<file path="src/rtl/hex_disp_scheduler.sv">
// hex_disp_scheduler: picks one of NUM_SRC 32-bit debug sources for the
// 8-digit hex display. A debounced push-button or a periodic auto-rotation
// advances the selection; freeze holds the shown value and selection.
// Optional feature macro: HEXSCHED_ZERO_BLANK_EN (leading-zero blank mask).
module hex_disp_scheduler #(
   parameter int NUM_SRC      = 4,
   parameter int SEL_W        = 2,
   parameter int DEBOUNCE_CYC = 500000,
   parameter int ROTATE_CYC   = 50000000
) (
   input  logic                   clk,
   input  logic                   rst,
   input  logic [32*NUM_SRC-1:0]  src_data,
   input  logic                   btn_next,
   input  logic                   auto_en,
   input  logic                   freeze,
   output logic [31:0]            disp_value,
   output logic [SEL_W-1:0]       disp_sel,
   output logic                   disp_valid,
   output logic [7:0]             blank_mask
);

   localparam int DB_W  = $clog2(DEBOUNCE_CYC + 1);
   localparam int ROT_W = $clog2(ROTATE_CYC + 1);

   typedef enum logic [1:0] {ST_SWITCH, ST_LIVE, ST_HOLD} state_t;

   state_t             state_q, state_d;
   logic               sync1_q, sync2_q;
   logic               db_level_q, db_level_d, db_prev_q;
   logic [DB_W-1:0]    db_cnt_q, db_cnt_d;
   logic [ROT_W-1:0]   rot_cnt_q, rot_cnt_d;
   logic [31:0]        value_q, value_d;
   logic [SEL_W-1:0]   sel_q, sel_d;
   logic               valid_q, valid_d;
   logic               adv_btn, adv_rot, advance, load;
   logic [31:0]        src_sel;

   // Two-flop synchronizer for the asynchronous push-button.
   always_ff @(posedge clk) begin
      // NOTE: reset is synchronous here, so it lives inside the clocked branch
      // and is only seen on an edge; all state uses non-blocking assignments.
      if (rst) begin
         sync1_q <= 1'b0;
         sync2_q <= 1'b0;
      end else begin
         sync1_q <= btn_next;
         sync2_q <= sync1_q;
      end
   end

   // Debounce: accept a new level after DEBOUNCE_CYC consecutive differing cycles.
   always_comb begin
      // NOTE: every always_comb output gets a default first so no latch is inferred.
      db_level_d = db_level_q;
      db_cnt_d   = '0;
      if (sync2_q != db_level_q) begin
         if (db_cnt_q == DB_W'(DEBOUNCE_CYC - 1))
            db_level_d = sync2_q;
         else
            db_cnt_d = db_cnt_q + 1'b1;
      end
   end

   // Debounce state registers and previous level for edge detection.
   always_ff @(posedge clk) begin
      if (rst) begin
         db_level_q <= 1'b0;
         db_prev_q  <= 1'b0;
         db_cnt_q   <= '0;
      end else begin
         db_level_q <= db_level_d;
         db_prev_q  <= db_level_q;
         db_cnt_q   <= db_cnt_d;
      end
   end

   assign adv_btn = db_level_q & ~db_prev_q;
   assign adv_rot = (state_q == ST_LIVE) && auto_en &&
                    (rot_cnt_q == ROT_W'(ROTATE_CYC - 1));
   assign advance = adv_btn | adv_rot;
   assign src_sel = src_data[32*sel_q +: 32];

   // Rotate counter runs only while LIVE, auto-rotating and not advancing.
   always_comb begin
      rot_cnt_d = '0;
      if (state_q == ST_LIVE && auto_en && !freeze && !advance)
         rot_cnt_d = rot_cnt_q + 1'b1;
   end

   // Next-state and datapath decisions for the display FSM.
   always_comb begin
      state_d = state_q;
      sel_d   = sel_q;
      valid_d = valid_q;
      load    = 1'b0;
      case (state_q)
         ST_SWITCH: begin
            load    = 1'b1;
            valid_d = 1'b1;
            state_d = ST_LIVE;
         end
         ST_LIVE: begin
            valid_d = 1'b1;
            if (freeze) begin
               state_d = ST_HOLD;
            end else begin
               load = 1'b1;
               if (advance) begin
                  sel_d   = (sel_q == SEL_W'(NUM_SRC - 1)) ? '0 : sel_q + 1'b1;
                  valid_d = 1'b0;
                  state_d = ST_SWITCH;
               end
            end
         end
         ST_HOLD: begin
            valid_d = 1'b1;
            if (!freeze) state_d = ST_LIVE;
         end
         default: state_d = ST_SWITCH;
      endcase
      value_d = load ? src_sel : value_q;
   end

   // FSM and display registers.
   always_ff @(posedge clk) begin
      if (rst) begin
         state_q   <= ST_SWITCH;
         value_q   <= '0;
         sel_q     <= '0;
         valid_q   <= 1'b0;
         rot_cnt_q <= '0;
      end else begin
         state_q   <= state_d;
         value_q   <= value_d;
         sel_q     <= sel_d;
         valid_q   <= valid_d;
         rot_cnt_q <= rot_cnt_d;
      end
   end

`ifdef HEXSCHED_ZERO_BLANK_EN
   logic [7:0] blank_q, blank_d;

   // Leading-zero blanking, recomputed whenever a new value is loaded.
   always_comb begin
      blank_d = blank_q;
      if (load) begin
         blank_d = '0;
         for (int i = 1; i < 8; i++)
            blank_d[i] = ((value_d >> (4 * i)) == 32'd0);
      end
   end

   // Blank mask register, kept in step with disp_value.
   always_ff @(posedge clk) begin
      if (rst) blank_q <= '0;
      else     blank_q <= blank_d;
   end

   assign blank_mask = blank_q;
`else
   assign blank_mask = 8'h00;
`endif

   assign disp_value = value_q;
   assign disp_sel   = sel_q;
   assign disp_valid = valid_q;

endmodule
</file>
<file path="config.mk">
export PLATFORM = ihp-sg13g2
export DESIGN_NAME = hex_disp_scheduler
export DESIGN_NICKNAME = d
export VERILOG_FILES = /design/src/rtl/hex_disp_scheduler.sv
export SDC_FILE = /design/constraint.sdc
export NUM_CORES = 1
export LEC_CHECK = 0
export ABC_AREA = 1
export BUFFER_PORTS_ARGS = -buffer_cell sg13g2_buf_2
export CAP_MARGIN = 30
export CORE_ASPECT_RATIO = 1.4
export CORE_MARGIN = 24
export CORE_UTILIZATION = 49
export DETAILED_ROUTE_END_ITERATION = 8
export GPL_TIMING_DRIVEN = 0
export PLACE_DENSITY = 0.89
export SYNTH_ARGS = -nofsm -noshare
export SYNTH_HDL_FRONTEND = slang
export SYNTH_SLANG_ARGS = --single-unit
</file>
<file path="constraint.sdc">
create_clock -name clk -period 1.9 [get_ports clk]
set_input_delay 0.38 -clock clk [delete_from_list [all_inputs] [get_ports clk]]
set_output_delay 0.38 -clock clk [all_outputs]
set_load 0.02 [all_outputs]
</file>
Yosys cells after proc, flatten, opt, wreduce, memory -nomap -nowiden
Index checks and enable logic that the tools add are counted.
{"block": "op_classes", "n_reduce_logical": 14, "bitwise_logic": 6, "n_shift": 1, "mux": 10, "n_eq_ne": 8, "addsub": 3}
{"operator": "$shiftx A128 B8 Y32", "n": 1}
{"operator": "$add A26 B1 Y26 const B", "n": 1}
{"operator": "$eq A26 B26 Y1 const B", "n": 1}
{"operator": "$add A19 B1 Y19 const B", "n": 1}
{"operator": "$eq A19 B19 Y1 const B", "n": 1}
{"operator": "$mux W2", "n": 4}
{"operator": "$pmux W2 S3", "n": 1}
{"operator": "$eq A2 B2 Y1 const B", "n": 2}
{"operator": "$logic_and A1 B1 Y1", "n": 4}
{"operator": "$not A1 Y1", "n": 4}
{"operator": "$pmux W1 S2", "n": 2}
{"operator": "$reduce_and A2 Y1", "n": 2}
{"operator": "$reduce_or A2 Y1", "n": 2}
{"operator": "$mux W1", "n": 3}
{"operator": "$ne A3 B3 Y1 const B", "n": 1}
{"operator": "$reduce_and A3 Y1", "n": 1}
{"operator": "$reduce_or A3 Y1", "n": 1}
{"operator": "$add A2 B1 Y2 const B", "n": 1}
{"operator": "$eq A2 B1 Y1 const B", "n": 1}
{"operator": "$logic_not A1 Y1", "n": 2}
{"operator": "$logic_not A2 Y1", "n": 1}
{"operator": "$ne A2 B2 Y1 const B", "n": 1}
{"operator": "$reduce_bool A2 Y1", "n": 1}
{"operator": "$and A1 B1 Y1", "n": 1}
{"operator": "2 further kinds", "n": 2}
{"block": "totals", "register_bits": 86, "word_cells": 52, "inputBits": 133}

Longest topological paths before layout
Gate-level depths: netlist of run 1.
{"block": "logic_depth", "depth_word": 8, "depth_mapped": 14}

Least setup slack after synthesis of run 1
Ideal clock, no wire load.
{"block": "synth_timing", "kind": "register to register", "startpoint": "reg rot_cnt_q[0]", "endpoint": "reg rot_cnt_q[24]", "required_ps": 1782, "arrival_time_ps": 1376, "synth_period_minus_slack_ps": 1493, "setup_time_ps": 118, "stages_incl_launch_ff": 11, "setup_slack_ps": 407, "path_buffers": 0, "path_cell_list": "dfrbpq_1 > nand3_1 > nor3_2 > nand4_1 > nor3_2 > nand4_1 > nor3_2 > nand2_2 > nor2_2 > nand3_1 > nor2b_1"}
{"block": "synth_via", "elab_chain_cells": 7, "word_cells_on_any_way": 8, "cone_classes": "add/sub (1); eq/ne (1); bitwise (2); reduce/logical (4)"}
{"element": "start: declaration", "line_no": "32", "source": "logic [ROT_W-1:0] rot_cnt_q, rot_cnt_d;"}
{"element": "start signal: assignment", "line_no": "138", "source": "rot_cnt_q <= rot_cnt_d;"}
{"element": "branches (longest 7 deep; another with $add A26 B1 Y26)"}
Parallel ways; which one is timed is not known.
A chain may end at the register's enable or synchronous reset.

Worst setup path in the final report of run 1
{"block": "layout_timing", "startpoint": "reg db_cnt_q[0]", "endpoint": "reg db_cnt_q[18]"}
{"block": "layout_via", "elab_chain_cells": 2, "word_cells_on_any_way": 3, "cone_classes": "add/sub (1); eq/ne (1); reduce/logical (1)"}
{"element": "start: declaration", "line_no": "31", "source": "logic [DB_W-1:0] db_cnt_q, db_cnt_d;"}
{"element": "start signal: assignment", "line_no": "74", "source": "db_cnt_q <= db_cnt_d;"}
{"element": "branches (longest 2 deep; another with $add A19 B1 Y19)"}
Parallel ways; which one is timed is not known.

==> out/results.ini, run 1 <==
[status]
status = finished, violations left
violations = max-fanout violations

[yosys]
synth_cell_type_count = 28
synthesis.instances = 586
synth_seq_cells = 86
syn_area_mm2 = 0.00872
postSynthAreaPerCell_um2 = 14.9
ys_warn_count = 1
ys_seq_area_share_pct = 48.3

[floorplan]
pin_count = 176
std_cell_rows = 41
start_util_pct = 50.1
die_h_um = 206
core-area_mm2 = 0.0174
n_tap_cell = 0
dieWidth_um = 161
dieArea_mm2 = 0.0331

[placement]
preCtsSetupSlack_ns = 0.105
dp_hpwl_um = 18600
placed_cells = 876
gp_congestion = 0.630
io_buffers = 166
dpl-instance-area_mm2 = 0.0111

[worst_setup_path]
startpoint_type = register
critPathCaptureType = register
crit_family = simple AND/OR/NAND/NOR gates
critPathMaxFanout = 6
worst_ep_required_time_ns = 2.08
path_common_cell = nand2_2
crit_arrival_ns = 1.93
critPathKind = reg2reg
critical-path-slowest-cell = dfrbpq_1
worst-path-buf-inv = 2
crit_chain = nand2_2 -> nor2b_2 -> nand2_2 -> nor2_2 -> nand2_1 -> nor2b_2 -> nand2_2 -> nor3_2 -> nand4_1 -> buf_2 -> nor3_2 -> buf_1 -> nand4_1 -> a21oi_1
critPathMaxStageDelay_ns = 0.20

[drt]
metal4_length_um = 1280
avgViaCountPerCell = 5.39
first_pass_iters = 4
wl_metal3_um = 10300
route.layer.metal2.wl_um = 10900
antenna_left = 0
wirelength_um = 22500
vias = 4925
drc = 0
highest_layer = Metal5
wl_per_cell_um = 24.6
drtIter0Drc = 357

[min_path]
hp-class = in2reg

[final_layout]
n_fill_cell = 839
fin_cells = 913
multi_input_area_mm2 = 0.00376
final_cell_mix = buf_2 (170), inv_1 (87), dfrbpq_1 (86), tiehi (86), buf_1 (80)
nets = 1038
layout-drive-gt1-share_pct = 22.1
regArea_mm2 = 0.00421
final_common_cell = buf_2
postLayoutCellArea_mm2 = 0.0120
synthToLayoutAreaGrowth_pct = 37.7
n_antenna_cell = 0

[global_route]
grt.total_usage_pct = 9.23
grt_start_max_net_pins = 17
antenna_found_initial = 0
grt_pass1_vias = 5014
gr-total-overflow = 0
grt_pass1_wl_um = 33600

[pwr]
fin_total_pwr_mw = 4.76
seq_power_share_pct = 53.7
powerDensity_mw_per_mm2 = 396
p_sw_uw = 786
intPower_mw = 3.97
ir_worst_vdd_v = 0.00606
sw_frac_of_total_pct = 16.5
p_comb_share_pct = 7.7
clockPowerShare_pct = 38.6
power.leakage_nw = 413

[timing]
hold_viol = 0
fmax_mhz = 571
timing.final.max_slew_violations = 0
min_period_over_period_pct = 92.1
tightest_slew_ns = 0.274
fin_crit_ns = 1.75
fanout_violations = 1
setup_slack_ns = 0.149
timing.final.setup_violations = 0
fin_skew_ns = 0.00914
max-slew-margin-rel_pct = 89.1
finalSetupTns_ns = 0

[clock_tree]
clockBufferDepth = 2
cts_root_buffer = buf_8
cts.sinks = 86
tritoncts = built
insertion_delay_ns = 0.30
numCtsBuffers = 17
hold_buffers = 0
path_clk_slew_ns = 0.03
cts_max_level = 4

[flow_run]
drv_cap = 0

[per-layer routing]
metal | up-vias | GRT usage, %
Metal2 | 2147 | 21.9
Metal1 | 2584 | -
Metal5 | - | 0
Metal3 | 191 | 15.2
Metal4 | 3 | 0.672
[power groups by stage]
| stage | registers [mW] | clock network (mW) | logic (mW) |
|---|---|---|---|
| finish | 2.56 | 1.84 | 0.367 |
| global route | 2.56 | 1.94 | 0.399 |
| CTS | 2.55 | 1.86 | 0.359 |
| detailed placement | 2.58 | 0 | 0.357 |
| global placement | 2.57 | 0 | 0.338 |
| floorplan | 2.61 | 0 | 0.136 |
[layout make-up]
class	instances	area share (%)
flip-flops and latches	86	35.1
multi-input cells	379	31.4
repair buffers	208	15.1
clock buffers	17	6.24
tie cells	94	5.68
inverters	77	3.49
plain buffers	42	2.54
clock inverters	10	0.453
[metrics by stage]
step / hold WS (ns) / util, %
after detailed placement: 0.253 / 63.9
final: 0.253 / 69.0
after global routing: 0.231 / 69.0
after global placement: 0.252 / 62.6
after CTS: 0.245 / 68.5
after floorplan: 0.246 / -
[flip-flops by register name, summed over array words and instances (netlist names)]
| register | cells |
|---|---|
| disp_value | 32 |
| rot_cnt_q | 26 |
| db_cnt_q | 19 |
| disp_sel | 2 |
| state_q | 2 |
| db_level_q | 1 |
| db_prev_q | 1 |
| disp_valid | 1 |
| sync1_q | 1 |
| sync2_q | 1 |
[path summary, 6_finish.rpt]
check	from	end	slack, ns	cells after the start
min reg2reg	sync1_q	sync2_q	0.26	1
min	btn_next	sync1_q	0.25	2
max	db_cnt_q[0]	db_cnt_q[18]	0.15	14
max reg2reg	db_cnt_q[0]	db_cnt_q[18]	0.15	14
[cell usage after synthesis]
cell type	count	share of area, %
dfrbpq_1	86	48
inv_1	77	4.8
a21oi_1	72	7.5
nor2_1	52	4.3
nor3_1	44	4.6
buf_1	42	3.5
o21ai_1	38	4.0
nand2b_1	34	3.5
a22oi_1	32	4.0
mux2_1	32	6.7
nand2_1	24	2.0
nand4_1	8	1.0
nor2b_1	7	0.73
nand3_1	6	0.62
nor3_2	5	0.94
nor4_1	5	0.62
nand2_2	4	0.50
and2_1	3	0.31
nor2_2	3	0.37
nand3b_1	2	0.29
nor2b_2	2	0.29
xor2_1	2	0.33
a21o_1	1	0.15
and3_1	1	0.15
and4_1	1	0.17
nand2b_2	1	0.17
tiehi	1	0.083
tielo	1	0.083
[repair_timing]
| item | in CTS | in global routing |
|---|---|---|
| endpoints found under the setup margin | 0 | 23 |
| resized for setup | 0 | 2 |
| setup buffers | 0 | 10 |
[logic make-up (layout without fill, tap and decap cells)]
logic type / after synthesis / in the layout / synth area share, %
XOR/XNOR: 2 / 2 / 0.333
AND/OR/NAND/NOR: 202 / 202 / 20.6
buffers and inverters: 119 / 354 / 8.31
AO/OA/AOI/OAI: 143 / 143 / 15.6
other: 2 / 94 / 0.167
flip-flops: 86 / 86 / 48.3
multiplexers: 32 / 32 / 6.66
Power figures use the tool's default switching activity.
==> run 2: changes to the inputs <==
Settings changed: SETUP_SLACK_MARGIN set to 0.3.
==> out/results.ini, run 2 (synthesized netlist as in run 1, its figures left out) <==
[status]
status = finished, violations left
violations = max-fanout violations

[placement]
dpl-instance-area_mm2 = 0.0111  ; unchanged
dp_hpwl_um = 18600  ; unchanged
io_buffers = 166  ; unchanged
gp_congestion = 0.630  ; unchanged
preCtsSetupSlack_ns = 0.105  ; unchanged
placed_cells = 876  ; unchanged

[global_route]
gr-total-overflow = 0  ; unchanged
grt.total_usage_pct = 9.73  ; +0.50 points
grt_pass1_vias = 5233  ; +4.4%
grt_start_max_net_pins = 17  ; unchanged
grt_pass1_wl_um = 35500  ; +5.5%
antenna_found_initial = 0  ; unchanged

[clock_tree]
cts_root_buffer = buf_8
insertion_delay_ns = 0.30  ; about the same
numCtsBuffers = 17  ; unchanged
hold_buffers = 0  ; unchanged
cts_max_level = 4  ; unchanged
path_clk_slew_ns = 0.03  ; about the same
tritoncts = built
clockBufferDepth = 2  ; unchanged
cts.sinks = 86  ; unchanged

[final_layout]
regArea_mm2 = 0.00422  ; +0.22%
nets = 1088  ; +4.8%
layout-drive-gt1-share_pct = 25.3  ; +3.2 points
utilization_pct = 72.0  ; +3.0 points
final_common_cell = buf_2
n_fill_cell = 785  ; -6.4%
multi_input_area_mm2 = 0.00387  ; +2.7%
largest_register_ffs = 32  ; unchanged
final_cell_mix = buf_2 (183), buf_1 (115), tiehi (86), inv_1 (84), dfrbpq_1 (81)
synthToLayoutAreaGrowth_pct = 43.7
n_antenna_cell = 0  ; unchanged
postLayoutCellArea_mm2 = 0.0125  ; +4.3%
fin_cells = 963  ; +5.5%

[timing]
tightest_slew_ns = 0.272  ; -0.00144 ns
timing.final.max_slew_violations = 0  ; unchanged
rsz0062_at_grt = yes
fanout_violations = 1  ; unchanged
max-slew-margin-rel_pct = 89.1  ; about the same
fin_skew_ns = 0.00689  ; -0.00225 ns
hold_viol = 0  ; unchanged
min_period_over_period_pct = 90.0  ; -2.2 points
holdWs_ns = 0.257  ; +0.00421 ns
fin_crit_ns = 1.71  ; -0.0409 ns
setup_slack_ns = 0.190  ; +0.0409 ns
timing.final.setup_violations = 0  ; unchanged
fmax_mhz = 585  ; +2.4%
finalSetupTns_ns = 0  ; unchanged

[drt]
first_pass_iters = 5  ; +1
wirelength_um = 24700  ; +9.8%
wl_per_cell_um = 25.6  ; +4.1%
antenna_left = 0  ; unchanged
vias = 5307  ; +7.8%
drc = 0  ; unchanged
drtIter0Drc = 361  ; +1.1%
avgViaCountPerCell = 5.51  ; +2.2%

[floorplan]
core-area_mm2 = 0.0174  ; unchanged
std_cell_rows = 41  ; unchanged
pin_count = 176  ; unchanged
dieWidth_um = 161  ; unchanged
start_util_pct = 50.1  ; unchanged
n_tap_cell = 0  ; unchanged
die_h_um = 206  ; unchanged
dieArea_mm2 = 0.0331  ; unchanged

[worst_setup_path]
critPathCaptureType = register
startpoint_type = register
worst_ep_required_time_ns = 2.07  ; about the same
crit_arrival_ns = 1.88  ; -0.05 ns
critPathKind = reg2reg
critPathMaxFanout = 3  ; -3

[pwr]
power.leakage_nw = 392  ; -5.2%
sw_frac_of_total_pct = 16.7  ; +0.21 points
intPower_mw = 3.97  ; about the same
seq_power_share_pct = 53.6  ; about the same
powerDensity_mw_per_mm2 = 381  ; -3.9%
p_sw_uw = 798  ; +1.5%
ir_worst_vdd_v = 0.00522  ; -14%
fin_total_pwr_mw = 4.77  ; +0.29%
p_comb_share_pct = 7.8  ; about the same
clockPowerShare_pct = 38.7  ; about the same

[flow_run]
drv_cap = 0  ; unchanged

[min_path]
hp-class = in2reg

==> run 2: changes by cell type in the layout (fill, tap and decap cells not counted), sizes merged <==
| cell | delta |
|---|---|
| buf | +50 |
==> run 2: timing repair <==
| item | in CTS | in global routing |
|---|---|---|
| setup buffers | 38 | 22 |
| endpoints found under the setup margin | 27 | 44 |
| gates resized for setup | 10 | 36 |
| pin swaps | 13 | 21 |
==> run 2: critical path, cell delays in order, from the launching register on <==
cell and delay [ns]:
dfrbpq_2 0.19, nand3_1 0.15, nor3_2 0.15, nand4_1 0.13, buf_2 0.12, nor3_2 0.11
nand4_1 0.11, buf_2 0.11, nor3_2 0.12, buf_1 0.10, nand4_1 0.11, nand2_1 0.07
nand2_2 0.05, nor2b_1 0.07
==> run 2: layout make-up <==
type	count	share of cell area [%]
tie	94	5.45
clock inverter	10	0.435
inverter	77	3.39
multi-input combinational	379	30.9
sequential	86	33.7
buffer	42	2.45
timing repair buffer	258	17.7
clock buffer	17	5.98
==> run 2: worst paths after layout <==
check	from	endpoint	slack (ns)	cells after the start
max	rot_cnt_q[0]	rot_cnt_q[24]	0.19	13
min	btn_next	sync1_q	0.26	2
max reg2reg	rot_cnt_q[0]	rot_cnt_q[24]	0.19	13
min reg2reg	sync1_q	sync2_q	0.26	1
==> run 2: layer usage <==
metal / share of wire, % / GRT usage, % / routed length [um] / vias up
Metal1: - / - / - / 2687
Metal4: 6.5 / 0.672 / 1610 / 8
Metal2: 50 / 23.8 / 12300 / 2366
Metal5: 0.069 / 0 / 17 / -
Metal3: 44 / 15.5 / 10800 / 246
==> run 2: power by group through the flow <==
stage / sequential, mW / clock (mW) / combinational [mW]
after floorplan: 2.61 / 0 / 0.136
after global placement: 2.57 / 0 / 0.338
after detailed placement: 2.58 / 0 / 0.357
after CTS: 2.56 / 1.86 / 0.360
after global routing: 2.56 / 1.94 / 0.402
final: 2.56 / 1.85 / 0.372
